File: src/rtl/code_converter_sweeper.sv
// -----------------------------------------------------------------------------
// code_converter_sweeper
//
// Self-test sequencer and checker for the 7-in-1 code converter. A start
// request sweeps every enabled converter mode over all sixteen 4-bit input
// values. Each vector is held while the converter settles, then the
// converter's response is compared against an internal golden model. The
// block reports pass/fail, a saturating mismatch count and the first failing
// vector.
//
// Handshake: start is a one-cycle request that is honoured only in IDLE.
// busy is high from the cycle after an accepted start until the sweep ends.
// done is a one-cycle pulse in the cycle the result becomes final. start seen
// while busy, or in the done cycle, is dropped.
//
// Parameters
//   SETTLE_CYCLES  cycles each vector is held before its compare cycle (0..15)
//   ERR_W          width of the mismatch counter
//
// Ports
//   clk            system clock, rising edge
//   rst            synchronous, active-high reset
//   start          one-cycle sweep request
//   mode_mask      bit m enables mode m; sampled on the accepted start
//   data_out       converter output (combinational from mode/data_in)
//   valid          converter valid flag
//   mode           mode driven to the converter
//   data_in        input vector driven to the converter
//   busy           sweep in progress
//   done           one-cycle end-of-sweep pulse
//   pass           last sweep had zero mismatches
//   err_count      mismatches in the current/last sweep (saturating)
//   fail_valid     a mismatch has been captured in the current/last sweep
//   fail_mode      mode of the first mismatching vector
//   fail_data_in   input of the first mismatching vector
//   fail_data_out  data_out observed at the first mismatch
// -----------------------------------------------------------------------------
module code_converter_sweeper #(
    parameter int SETTLE_CYCLES = 2,
    parameter int ERR_W         = 8
) (
    input  logic             clk,
    input  logic             rst,
    input  logic             start,
    input  logic [7:0]       mode_mask,
    input  logic [3:0]       data_out,
    input  logic             valid,
    output logic [2:0]       mode,
    output logic [3:0]       data_in,
    output logic             busy,
    output logic             done,
    output logic             pass,
    output logic [ERR_W-1:0] err_count,
    output logic             fail_valid,
    output logic [2:0]       fail_mode,
    output logic [3:0]       fail_data_in,
    output logic [3:0]       fail_data_out
);

    typedef enum logic [2:0] {
        IDLE    = 3'd0,
        DRIVE   = 3'd1,
        CHECK   = 3'd2,
        ADVANCE = 3'd3,
        FINISH  = 3'd4
    } state_t;

    // Last value of the settle counter before moving on to CHECK.
    localparam logic [3:0] SETTLE_LAST =
        (SETTLE_CYCLES > 0) ? 4'(SETTLE_CYCLES - 1) : 4'd0;

    // With no settle time a freshly loaded vector is compared straight away.
    localparam state_t LOAD_STATE = (SETTLE_CYCLES > 0) ? DRIVE : CHECK;

    state_t     state;
    logic [7:0] mask_q;
    logic [3:0] settle_cnt;

    // -------------------------------------------------------------------------
    // Mode selection helpers
    // -------------------------------------------------------------------------
    logic [2:0] first_mode;
    logic [2:0] next_mode;
    logic       next_found;

    // Lowest enabled mode of the incoming mask: scanning downwards lets the
    // lowest set bit be the last one written.
    always_comb begin
        first_mode = 3'd0;
        for (int m = 7; m >= 0; m--) begin
            if (mode_mask[m]) begin
                first_mode = 3'(m);
            end
        end
    end

    // Lowest enabled mode strictly above the current one. There is no wrap
    // from 7 back to 0, so mode 7 never has a successor.
    always_comb begin
        next_mode  = 3'd0;
        next_found = 1'b0;
        for (int m = 7; m >= 1; m--) begin
            if (mask_q[m] && (3'(m) > mode)) begin
                next_mode  = 3'(m);
                next_found = 1'b1;
            end
        end
    end

    // -------------------------------------------------------------------------
    // Golden converter model (4-bit modulo arithmetic)
    // -------------------------------------------------------------------------
    logic [3:0] exp_out;
    logic       exp_valid;
    logic       mismatch;

    always_comb begin
        exp_valid = 1'b1;
        exp_out   = data_in;
        case (mode)
            3'b000: exp_out = data_in ^ (data_in >> 1);
            // Each binary bit is the XOR of all Gray bits at and above it.
            3'b001: exp_out = {data_in[3], ^data_in[3:2], ^data_in[3:1], ^data_in[3:0]};
            3'b010,
            3'b111: exp_valid = (data_in <= 4'd9);
            3'b011,
            3'b100: begin
                exp_out   = data_in + 4'd3;
                exp_valid = (data_in <= 4'd9);
            end
            3'b101,
            3'b110: begin
                exp_out   = data_in - 4'd3;
                exp_valid = (data_in >= 4'd3) && (data_in <= 4'd12);
            end
            default: begin
                exp_valid = 1'b1;
                exp_out   = data_in;
            end
        endcase
    end

    // data_out is a don't-care whenever the model says the input is invalid.
    assign mismatch = (valid != exp_valid) || (exp_valid && (data_out != exp_out));

    // -------------------------------------------------------------------------
    // Sequencer FSM with registered outputs
    // -------------------------------------------------------------------------
    always_ff @(posedge clk) begin
        if (rst) begin
            state         <= IDLE;
            mask_q        <= 8'd0;
            settle_cnt    <= 4'd0;
            mode          <= 3'd0;
            data_in       <= 4'd0;
            busy          <= 1'b0;
            done          <= 1'b0;
            pass          <= 1'b0;
            err_count     <= '0;
            fail_valid    <= 1'b0;
            fail_mode     <= 3'd0;
            fail_data_in  <= 4'd0;
            fail_data_out <= 4'd0;
        end else begin
            done <= 1'b0;
            case (state)
                IDLE: begin
                    if (start) begin
                        mask_q        <= mode_mask;
                        settle_cnt    <= 4'd0;
                        err_count     <= '0;
                        fail_valid    <= 1'b0;
                        fail_mode     <= 3'd0;
                        fail_data_in  <= 4'd0;
                        fail_data_out <= 4'd0;
                        if (mode_mask != 8'd0) begin
                            pass    <= 1'b0;
                            mode    <= first_mode;
                            data_in <= 4'd0;
                            busy    <= 1'b1;
                            state   <= LOAD_STATE;
                        end else begin
                            // Empty sweep: report an immediate clean result.
                            pass  <= 1'b1;
                            done  <= 1'b1;
                            state <= FINISH;
                        end
                    end
                end

                DRIVE: begin
                    if (settle_cnt == SETTLE_LAST) begin
                        settle_cnt <= 4'd0;
                        state      <= CHECK;
                    end else begin
                        settle_cnt <= settle_cnt + 4'd1;
                    end
                end

                CHECK: begin
                    if (mismatch) begin
                        if (err_count != '1) begin
                            err_count <= err_count + 1'b1;
                        end
                        if (!fail_valid) begin
                            fail_valid    <= 1'b1;
                            fail_mode     <= mode;
                            fail_data_in  <= data_in;
                            fail_data_out <= data_out;
                        end
                    end
                    state <= ADVANCE;
                end

                ADVANCE: begin
                    if (data_in != 4'd15) begin
                        data_in <= data_in + 4'd1;
                        state   <= LOAD_STATE;
                    end else if (next_found) begin
                        data_in <= 4'd0;
                        mode    <= next_mode;
                        state   <= LOAD_STATE;
                    end else begin
                        // Last vector of the last mode: mode/data_in keep
                        // their final values; err_count is already final.
                        busy  <= 1'b0;
                        done  <= 1'b1;
                        pass  <= (err_count == '0);
                        state <= FINISH;
                    end
                end

                FINISH: begin
                    state <= IDLE;
                end

                default: begin
                    state <= IDLE;
                end
            endcase
        end
    end

endmodule

File: config.mk
export PLATFORM = asap7
export DESIGN_NAME = code_converter_sweeper
export DESIGN_NICKNAME = d
export VERILOG_FILES = /design/src/rtl/code_converter_sweeper.sv
export SDC_FILE = /design/constraint.sdc
export NUM_CORES = 1
export LEC_CHECK = 0
export ABC_AREA = 1
export BUFFER_PORTS_ARGS = -buffer_cell BUFx2_ASAP7_75t_R
export CAP_MARGIN = 30
export CORE_MARGIN = 1.5
export CORE_UTILIZATION = 55
export CORNER = TC
export DETAILED_ROUTE_END_ITERATION = 7
export PLACE_DENSITY_LB_ADDON = 0.25
export REMOVE_ABC_BUFFERS = 1
export SETUP_SLACK_MARGIN = 15.0
export SLEW_MARGIN = 20
export SYNTH_ARGS = -nofsm -noshare
export SYNTH_HDL_FRONTEND = slang
export SYNTH_SLANG_ARGS = --single-unit
File: constraint.sdc
# times in ps, capacitances in fF
create_clock -name clk -period 410 [get_ports clk]
set_clock_uncertainty 20 [all_clocks]
set_input_delay 20.5 -clock clk [delete_from_list [all_inputs] [get_ports clk]]
set_output_delay 20.5 -clock clk [all_outputs]
set_load 2 [all_outputs]
==> results_dict.tcl, run 1 <==
set metrics [dict create \
    status "finished, final reports clean" \
    via_per_inst 6.53 \
    timing.final.crit_share_pct 95.5 \
    ys_seq_area_share_pct 25.3 \
    hp-class "in -> reg" \
    ant_nets 0 \
    maxCapViolCount 0 \
    synth_top_area_share_pct 25.3 \
    insertion_delay_ps 58 \
    setup_tns_ps 0 \
    avgSynthCellArea_sq_um 0.113 \
    io_buffers 45 \
    start_util_pct 56.1 \
    p_comb_share_pct 57.9 \
    crit_required_ps 433 \
    io_pins 46 \
    drt_iter0_drc 50 \
    fillers 511 \
    power_mw 0.548 \
    design.die.area_sq_um 159 \
    die_w_um 12.6 \
    cts_tree "built" \
    endpoint_kind "flip-flop" \
    setup-violations-final 0 \
    clkSlewWorstSetupHoldPaths_ps 45 \
    max_freq_mhz 2550 \
    pwr-share-seq_pct 30.3 \
    clock_path_buffers 2 \
    worstSetupPathType "reg -> reg" \
    final_cell_mix "INVx1 (78), BUFx2 (76), AOI21x1 (40), DFFHQNx1 (40), NOR2x1 (33)" \
    slew_viol_final 0 \
    grt_pass1_wl_um 1660 \
    syn2layout_area_growth_pct 18.5 \
    drt-pass1-iter-count 4 \
    antenna_cells 0 \
    peakVddDrop_uv 2900 \
    cts_buffers 5 \
    track_usage_pct 7.65 \
    rsz0062_at_grt "yes" \
    fin_nets 552 \
    cellPowerDensity_nw_per_um2 9120 \
    cp.arrival_ps 414 \
    finalHoldViolations 0 \
    worst_slew_pin_slew_ps 158 \
    final_common_cell "INVx1" \
    yosysWarnings 1 \
    htreeDepth 2 \
    syn_inst 449 \
    drive_gt1_share_pct 37.1 \
    fp.dieH_um 12.6 \
    synth_largest_area_cell "DFFHQNx1" \
    fp.coreArea_sq_um 90.3 \
    grt_pass1_vias 3709 \
    grt.overflow.total 0 \
    synth.area.top_cells "DFFHQNx1 (25%), AOI21x1 (9.2%), OAI21x1 (7.4%)" \
    wl_per_cell_um 1.65 \
    ys_types 30 \
    grt_max_degree 25 \
    wl_um 1000 \
    hold_path_depth 5 \
    leakage_nw 58.1 \
    clock-sinks 44 \
    crit_fanout 7 \
    gp_congestion 0.573 \
    syn-cell-area_sq_um 50.7 \
    netSwitchingPower_mw 0.240 \
    num_vias 3965 \
    relSlewSlack_pct 50.7 \
    num_rows 35 \
    start_kind "flip-flop" \
    ys_ff_latch 44 \
    p_int_mw 0.308 \
    drc_errors 0 \
    cts-root-buf "BUFx2" \
    ff2ff_path_depth 14 \
    dp_hpwl_um 770 \
    clockPowerShare_pct 11.8 \
    swShare_pct 43.8 \
    min_period_ps 392 \
]
==> synthesized netlist by cell type, drive strengths merged <==
cell type,instances
AO21,24
OAI21,32
OA211,4
NAND3,23
NOR2,35
OA21,25
OR3,5
NAND2,34
AND4,4
AND2,29
AO32,3
BUF,20
XOR2,10
AND5,1
DFFHQN,44
OR4,2
NOR3,3
INV,87
AOI211,1
AND3,20
AOI21,40
XNOR2,3
==> kinds of logic (layout without fill, tap and decap cells) <==
logic type / Yosys count / count (layout) / share of synthesized area (%)
and+or+nand+nor: 156 / 156 / 31.5
AOI/OAI and AO/OA: 129 / 129 / 27.7
buffers and inverters: 107 / 195 / 11.4
DFF: 44 / 44 / 25.3
xor gates and xnor gates: 13 / 13 / 4.14
==> critical path, stage by stage, from the launching register on <==
cell and delay (ps):
DFFHQNx2 82, AOI21x1 20, BUFx3 28, AND2x4 27, NOR2x2 18, NAND2x1 16, AOI21x1 15, BUFx3 22
XNOR2x1 20, NOR2x1 13, AOI21x1 12, OAI21x1 19, BUFx3 33, OAI21x1 15, AOI21x1 13
==> sequential cells by signal, indices dropped and copies added (netlist names) <==
signal,flops
fail_data_in,4
fail_data_out,4
err_count,8
fail_valid,1
state,3
mode,3
done,1
fail_mode,3
busy,1
mask_q,7
settle_cnt,4
data_in,4
pass,1
==> path summary, 6_finish.rpt <==
| kind | start | end | slack [ps] |
|---|---|---|---|
| worst min-delay path | start | fail_valid | 6 |
| worst max register to register | mode[1] | err_count[4] | 18 |
| worst max-delay path | mode[1] | err_count[4] | 18 |
| worst min register to register | mask_q[6] | mask_q[6] | 33 |
==> layout make-up <==
class	instances	area, sq um	area share, %
Timing Repair Buffer	100	8.21	13.7
Tap cell	70	2.04	3.40
Sequential cell	44	12.9	21.4
Multi-Input combinational cell	298	32.3	53.8
Clock inverter	2	0.175	0.291
Inverter	87	3.97	6.60
Clock buffer	6	0.481	0.801
==> power groups by stage <==
stage	combinational (mW)	clock (mW)	sequential, mW
6_report	0.317	0.0644	0.166
2_1_floorplan	0.222	0	0.172
5_1_grt	0.332	0.0684	0.167
4_1_cts	0.313	0.0647	0.166
3_3_place_gp	0.273	0	0.173
3_5_place_dp	0.275	0	0.174
==> metal layers <==
metal	track usage, %	routed length [um]	vias to the layer above
M1	-	-	1617
M2	16.8	383	2111
M3	16.7	527	199
M4	1.84	71	38
M5	1.41	22	0
M6	0	0	0
M7	0	0	-
==> stage by stage <==
step	setup slack (ps)	std cells	hold WS [ps]	cell area, sq um	utilization [%]
5_1_grt	2.44	607	4.46	60.1	66.5
3_3_place_gp	4.52	559	29.8	55.6	61.5
3_5_place_dp	0.0243	559	29.8	55.6	61.5
4_1_cts	16.5	606	4.36	59.7	66.2
6_report	18.4	607	5.66	60.1	66.5
2_1_floorplan	-57.7	429	-4.79	48.9	-
==> timing repair <==
item | CTS | global route
setup endpoints to repair | 20 | 23
endpoints found under the hold margin | 29 | 0
pin swaps | 7 | 7
setup buffers | 10 | 1
hold buffers | 26 | 0
gates cloned | 3 | 0
gates resized for setup | 13 | 6
Power figures use the tool's default switching activity.
==> inputs of run 2 (changes only) <==
CORE_MARGIN = default   (was 1.5)
==> run 2 against run 1 <==
Combinational power shrank 4%; final cell count shrank 0.99%; via count shrank 1.6%; clock power shrank 2%; sequential share of layout area grew 0.21 points; utilization shrank 0.71 points; power shrank 2.6%; sequential power is essentially flat; non-clock buffer count shrank 6; critical endpoint unchanged.
==> results_dict.tcl, run 2 (synthesis results as in run 1) <==
set metrics [dict create \
    clkSlewWorstSetupHoldPaths_ps 44 \
    cp.arrival_ps 409 \
    use_m4_pct 2.22 \
    grt.m3_usage_pct 19.6 \
    top_register "err_count" \
    placed_cells 558 \
    max_stage_delay_ps 79 \
    design.die.area_sq_um 135 \
    swShare_pct 44.2 \
    p_comb_share_pct 57.2 \
    fp.dieH_um 11.6 \
    cts_buffers 5 \
    max_freq_mhz 2580 \
    crit_fanout 20 \
    wl_um 978 \
    finalHoldViolations 0 \
    endpoint_kind "flip-flop" \
    crit_buf_inv 2 \
    antenna_cells 0 \
    maxCapViolCount 0 \
    hp-start "start" \
    die_w_um 11.6 \
    final_cell_mix "INVx1 (78), BUFx2 (76), DFFHQNx1 (41), AOI21x1 (40), NOR2x1 (33)" \
    drc_errors 0 \
    drive_gt1_share_pct 36.2 \
    power_mw 0.533 \
    path_cells "BUFx6f > OAI21x1 > NAND2x2 > NAND2x2 > OAI21x1 > AOI21x1 > XOR2x2 > NAND2x1 > OAI21x1 > AOI21x1 > BUFx10 > NAND3x1 > AOI21x1" \
    num_vias 3903 \
    cts_tree "built" \
    grt_pass1_vias 3638 \
    rr_startpoint "mode[1]" \
    cellPowerDensity_nw_per_um2 8970 \
    via_per_inst 6.49 \
    wl_per_cell_um 1.63 \
    grt_util_m2_pct 19.1 \
    io_buffers 45 \
    cp_top_family "compound AO/OA/AOI/OAI gates" \
    slew_viol_final 0 \
    start_util_pct 56.1 \
    hold_path_depth 5 \
    grt.overflow.total 0 \
    holdWs_ps 6.17 \
    cp_slowest_cell "DFFHQNx2" \
    clock-sinks 44 \
    cts-root-buf "BUFx2" \
    cp.depth 13 \
    min_period_ps 388 \
    fin_nets 546 \
    htreeDepth 2 \
    num_rows 35 \
    crit_required_ps 431 \
    hp-class "in -> reg" \
    pwr-share-seq_pct 30.9 \
    crit_start "mode[1]" \
    setup-violations-final 0 \
    p_int_mw 0.298 \
    syn2layout_area_growth_pct 17.3 \
    gp_congestion 0.586 \
    status "finished, final reports clean" \
    m2_length_um 373 \
    drt_iter0_drc 97 \
    dr_wl_m4_um 73 \
    timing.final.crit_share_pct 94.7 \
    dp_hpwl_um 751 \
    relSlewSlack_pct 52.2 \
    worstSetupPathType "reg -> reg" \
    fillers 496 \
    rsz0062_at_grt "yes" \
    track_usage_pct 8.91 \
    reg.largest.list "err_count x8, mask_q x7" \
    worst_slew_pin_slew_ps 153 \
    largest_reg_flops 8 \
    clock_path_buffers 2 \
    io_pins 46 \
    peakVddDrop_uv 3290 \
    final_common_cell "INVx1" \
    ant_nets 0 \
    seqCellArea_sq_um 12.9 \
    multiInputGateArea_sq_um 32.3 \
    grt_max_degree 25 \
    netSwitchingPower_mw 0.236 \
    grt_pass1_wl_um 1600 \
    start_kind "flip-flop" \
    fp.coreArea_sq_um 90.3 \
    dr_wl_m3_um 507 \
    final_cells 601 \
    gr-max-usage-layer "M3" \
    ff2ff_path_depth 13 \
    insertion_delay_ps 56 \
    leakage_nw 57.0 \
    drt-pass1-iter-count 4 \
    clockPowerShare_pct 11.9 \
]
## run 2: worst paths after layout
check | end | slack [ps]
max | err_count[4] | 22
min reg2reg | fail_valid | 32
max reg2reg | err_count[4] | 22
min | err_count[7] | 6
## run 2: final cells by class
| cell class | instances | share of cell area [%] |
|---|---|---|
| multi-input cells | 298 | 54.4 |
| flip-flops and latches | 44 | 21.7 |
| repair buffers | 94 | 12.8 |
| inverters | 87 | 6.67 |
| well taps | 70 | 3.43 |
| clock buffers | 6 | 0.809 |
| clock inverters | 2 | 0.294 |
## run 2: per-layer routing
metal	vias to the layer above	part of all wire, %
M1	1605	-
M2	2111	38
M4	29	7.5
M6	0	0
M5	0	2.5
M3	158	52
M7	-	0
## run 2: metrics by stage
step                      setup TNS [ps]  utilization [%]  setup WS, ps  instance area [sq um]
after floorplan                     -873                -         -57.7                   48.9
after global placement                 0             61.5          18.8                   55.5
after global routing                   0             65.8          8.27                   59.5
after detailed placement               0             61.5          12.2                   55.5
after CTS                              0             64.8          15.4                   58.6
final                                  0             65.8          21.7                   59.5
## run 2: repair_timing
action	CTS	global route
hold buffers	26	0
setup buffers	4	5
setup endpoints to repair	19	24
pin swaps	2	4
endpoints found under the hold margin	29	0
gates resized for setup	2	8
gates cloned	0	0
## run 2: power by group through the flow
| stage | registers [mW] | logic (mW) | clock network (mW) |
|---|---|---|---|
| global placement | 0.171 | 0.276 | 0 |
| floorplan | 0.172 | 0.222 | 0 |
| detailed placement | 0.172 | 0.279 | 0 |
| global route | 0.166 | 0.319 | 0.0682 |
| finish | 0.165 | 0.305 | 0.0634 |
| CTS | 0.165 | 0.292 | 0.0645 |
## run 2: worst register-to-register path: cells and delay by family (launching register included)
| kind | cells | stage delay [ps] |
|---|---|---|
| compound gates | 6 | 104 |
| flops | 1 | 79 |
| simple gates | 4 | 77 |
| buf+inv | 2 | 60 |
| xor+xnor | 1 | 32 |
==> inputs of run 3 (changes only) <==
REMOVE_ABC_BUFFERS = default   (was 1)
==> run 3 against run 2 <==
Hold slack worse by 4.7 ps; via count down 0.87%; setup slack worse by 6.9 ps; highest routed layer unchanged; utilization up 0.081 points; critical endpoint is now err_count[5]; die area unchanged; design area up 0.12%; final cell count unchanged; global-route usage up 0.065 points; sequential power about the same.
==> results_dict.tcl, run 3 (synthesis results as in run 1) <==
set metrics [dict create \
    status "finished, final reports clean" \
    cp_slowest_cell "DFFHQNx1" \
    fp.dieH_um 11.6 \
    path_cells "BUFx3 > OAI21x1 > NAND2x2 > NAND2x2 > OAI21x1 > AOI21x1 > XOR2x2 > NAND2x1 > OAI21x1 > AOI21x1 > BUFx10 > NAND3x1 > AOI21x1" \
    track_usage_pct 8.97 \
    design.die.area_sq_um 135 \
    drt-pass1-iter-count 3 \
    grt_pass1_vias 3655 \
    max_stage_delay_ps 75 \
    wl_per_cell_um 1.62 \
    pre_cts_ws_ps 8.58 \
    crit_required_ps 431 \
    gp_congestion 0.594 \
    num_rows 35 \
    relSlewSlack_pct 52.7 \
    reg.largest.list "err_count x8, mask_q x7" \
    cts-root-buf "BUFx2" \
    fin_util_pct 65.9 \
    crit_start "mode[0]" \
    final_cells 601 \
    top_register "err_count" \
    worst_slew_pin_slew_ps 151 \
    wl_um 972 \
    largest_reg_flops 8 \
    cts_tree "built" \
    cp_top_family "compound AO/OA/AOI/OAI gates" \
    clock-sinks 44 \
    fillers 507 \
    max_freq_mhz 2530 \
    min_period_ps 395 \
    endpoint_kind "flip-flop" \
    io_pins 46 \
    grt_max_degree 25 \
    setup_ws_ps 14.8 \
    num_vias 3869 \
    final_common_cell "INVx1" \
    ant_nets 0 \
    fp.coreArea_sq_um 90.3 \
    crit_buf_inv 2 \
    timing.final.crit_share_pct 96.4 \
    crit_fanout 20 \
    maxCapViolCount 0 \
    cellPowerDensity_nw_per_um2 9180 \
    fin_nets 546 \
    antenna_cells 0 \
    cts_buffers 5 \
    final_cell_mix "INVx1 (78), BUFx2 (76), DFFHQNx1 (41), AOI21x1 (40), NOR2x1 (33)" \
    grt.overflow.total 0 \
    holdWs_ps 1.50 \
    clkSlewWorstSetupHoldPaths_ps 50 \
    via_per_inst 6.44 \
    place_area_sq_um 55.6 \
    finalHoldViolations 0 \
    io_buffers 45 \
    peakVddDrop_uv 3460 \
    setup_tns_ps 0 \
    leakage_nw 57.2 \
    htreeDepth 2 \
    drive_gt1_share_pct 35.8 \
    die_w_um 11.6 \
    grt_pass1_wl_um 1610 \
    placed_cells 559 \
    hp-class "in -> reg" \
    clock_path_buffers 2 \
    start_kind "flip-flop" \
    syn_nets 465 \
    rr_startpoint "mode[0]" \
    syn2layout_area_growth_pct 17.4 \
    start_util_pct 56.1 \
    dp_hpwl_um 755 \
    fin_area_sq_um 59.5 \
    cp.arrival_ps 416 \
    drt_iter0_drc 41 \
    hp-start "start" \
    worstSetupPathType "reg -> reg" \
    r2r_slack_ps 15 \
    power_mw 0.546 \
    slew_viol_final 0 \
    setup-violations-final 0 \
    insertion_delay_ps 60 \
    rsz0062_at_grt "yes" \
    drc_errors 0 \
]
run 3: cell types whose count changed in the layout (fill, tap and decap cells not counted):
cell     before  now
NAND2x2       6    4
NAND2x1      28   30
BUFx24        0    1
INVx6         0    1
BUFx3        17   19
INVx5         1    0
BUFx6f        5    2
run 3: final cells by class:
| cell class | count | area (sq um) | area share, % |
|---|---|---|---|
| clock buffers | 6 | 0.802 | 1.35 |
| repair buffers | 94 | 7.45 | 12.5 |
| flip-flops and latches | 44 | 12.9 | 21.6 |
| inverters | 87 | 3.97 | 6.66 |
| well taps | 70 | 2.04 | 3.43 |
| multi-input cells | 298 | 32.2 | 54.1 |
| clock inverters | 2 | 0.190 | 0.318 |
run 3: power by group:
group	internal [mW]	switching, mW
registers	0.153	0.0126
logic	0.116	0.177
clock network	0.0394	0.0479
run 3: per-layer routing:
metal | global-route usage, % | wire, um | part of all wire [%] | vias up
M7 | 0 | 0 | 0 | -
M6 | 0 | 0 | 0 | 0
M5 | 1.87 | 25 | 2.6 | 0
M4 | 2.34 | 73 | 7.5 | 25
M3 | 19.7 | 501 | 52 | 162
M2 | 19.4 | 370 | 38 | 2076
M1 | - | - | - | 1606
run 3: worst reg2reg max path: stages (launching register included):
cell      delay (ps)
DFFHQNx1          75
BUFx3             30
OAI21x1           27
NAND2x2           26
NAND2x2           22
OAI21x1           14
AOI21x1           22
XOR2x2            32
NAND2x1           14
OAI21x1           12
AOI21x1           15
BUFx10            32
NAND3x1           22
AOI21x1           14
run 3: worst paths after layout:
kind | end | depth (start not counted)
max reg2reg | err_count[5] | 13
max | err_count[5] | 13
min | err_count[7] | 5
min reg2reg | fail_valid | 1
run 3: timing repair:
item	CTS	global route
cloned	0	0
endpoints found under the hold margin	29	0
pin swaps	1	0
hold buffers	26	0
endpoints found under the setup margin	19	19
setup buffers	3	5
resized for setup	4	4
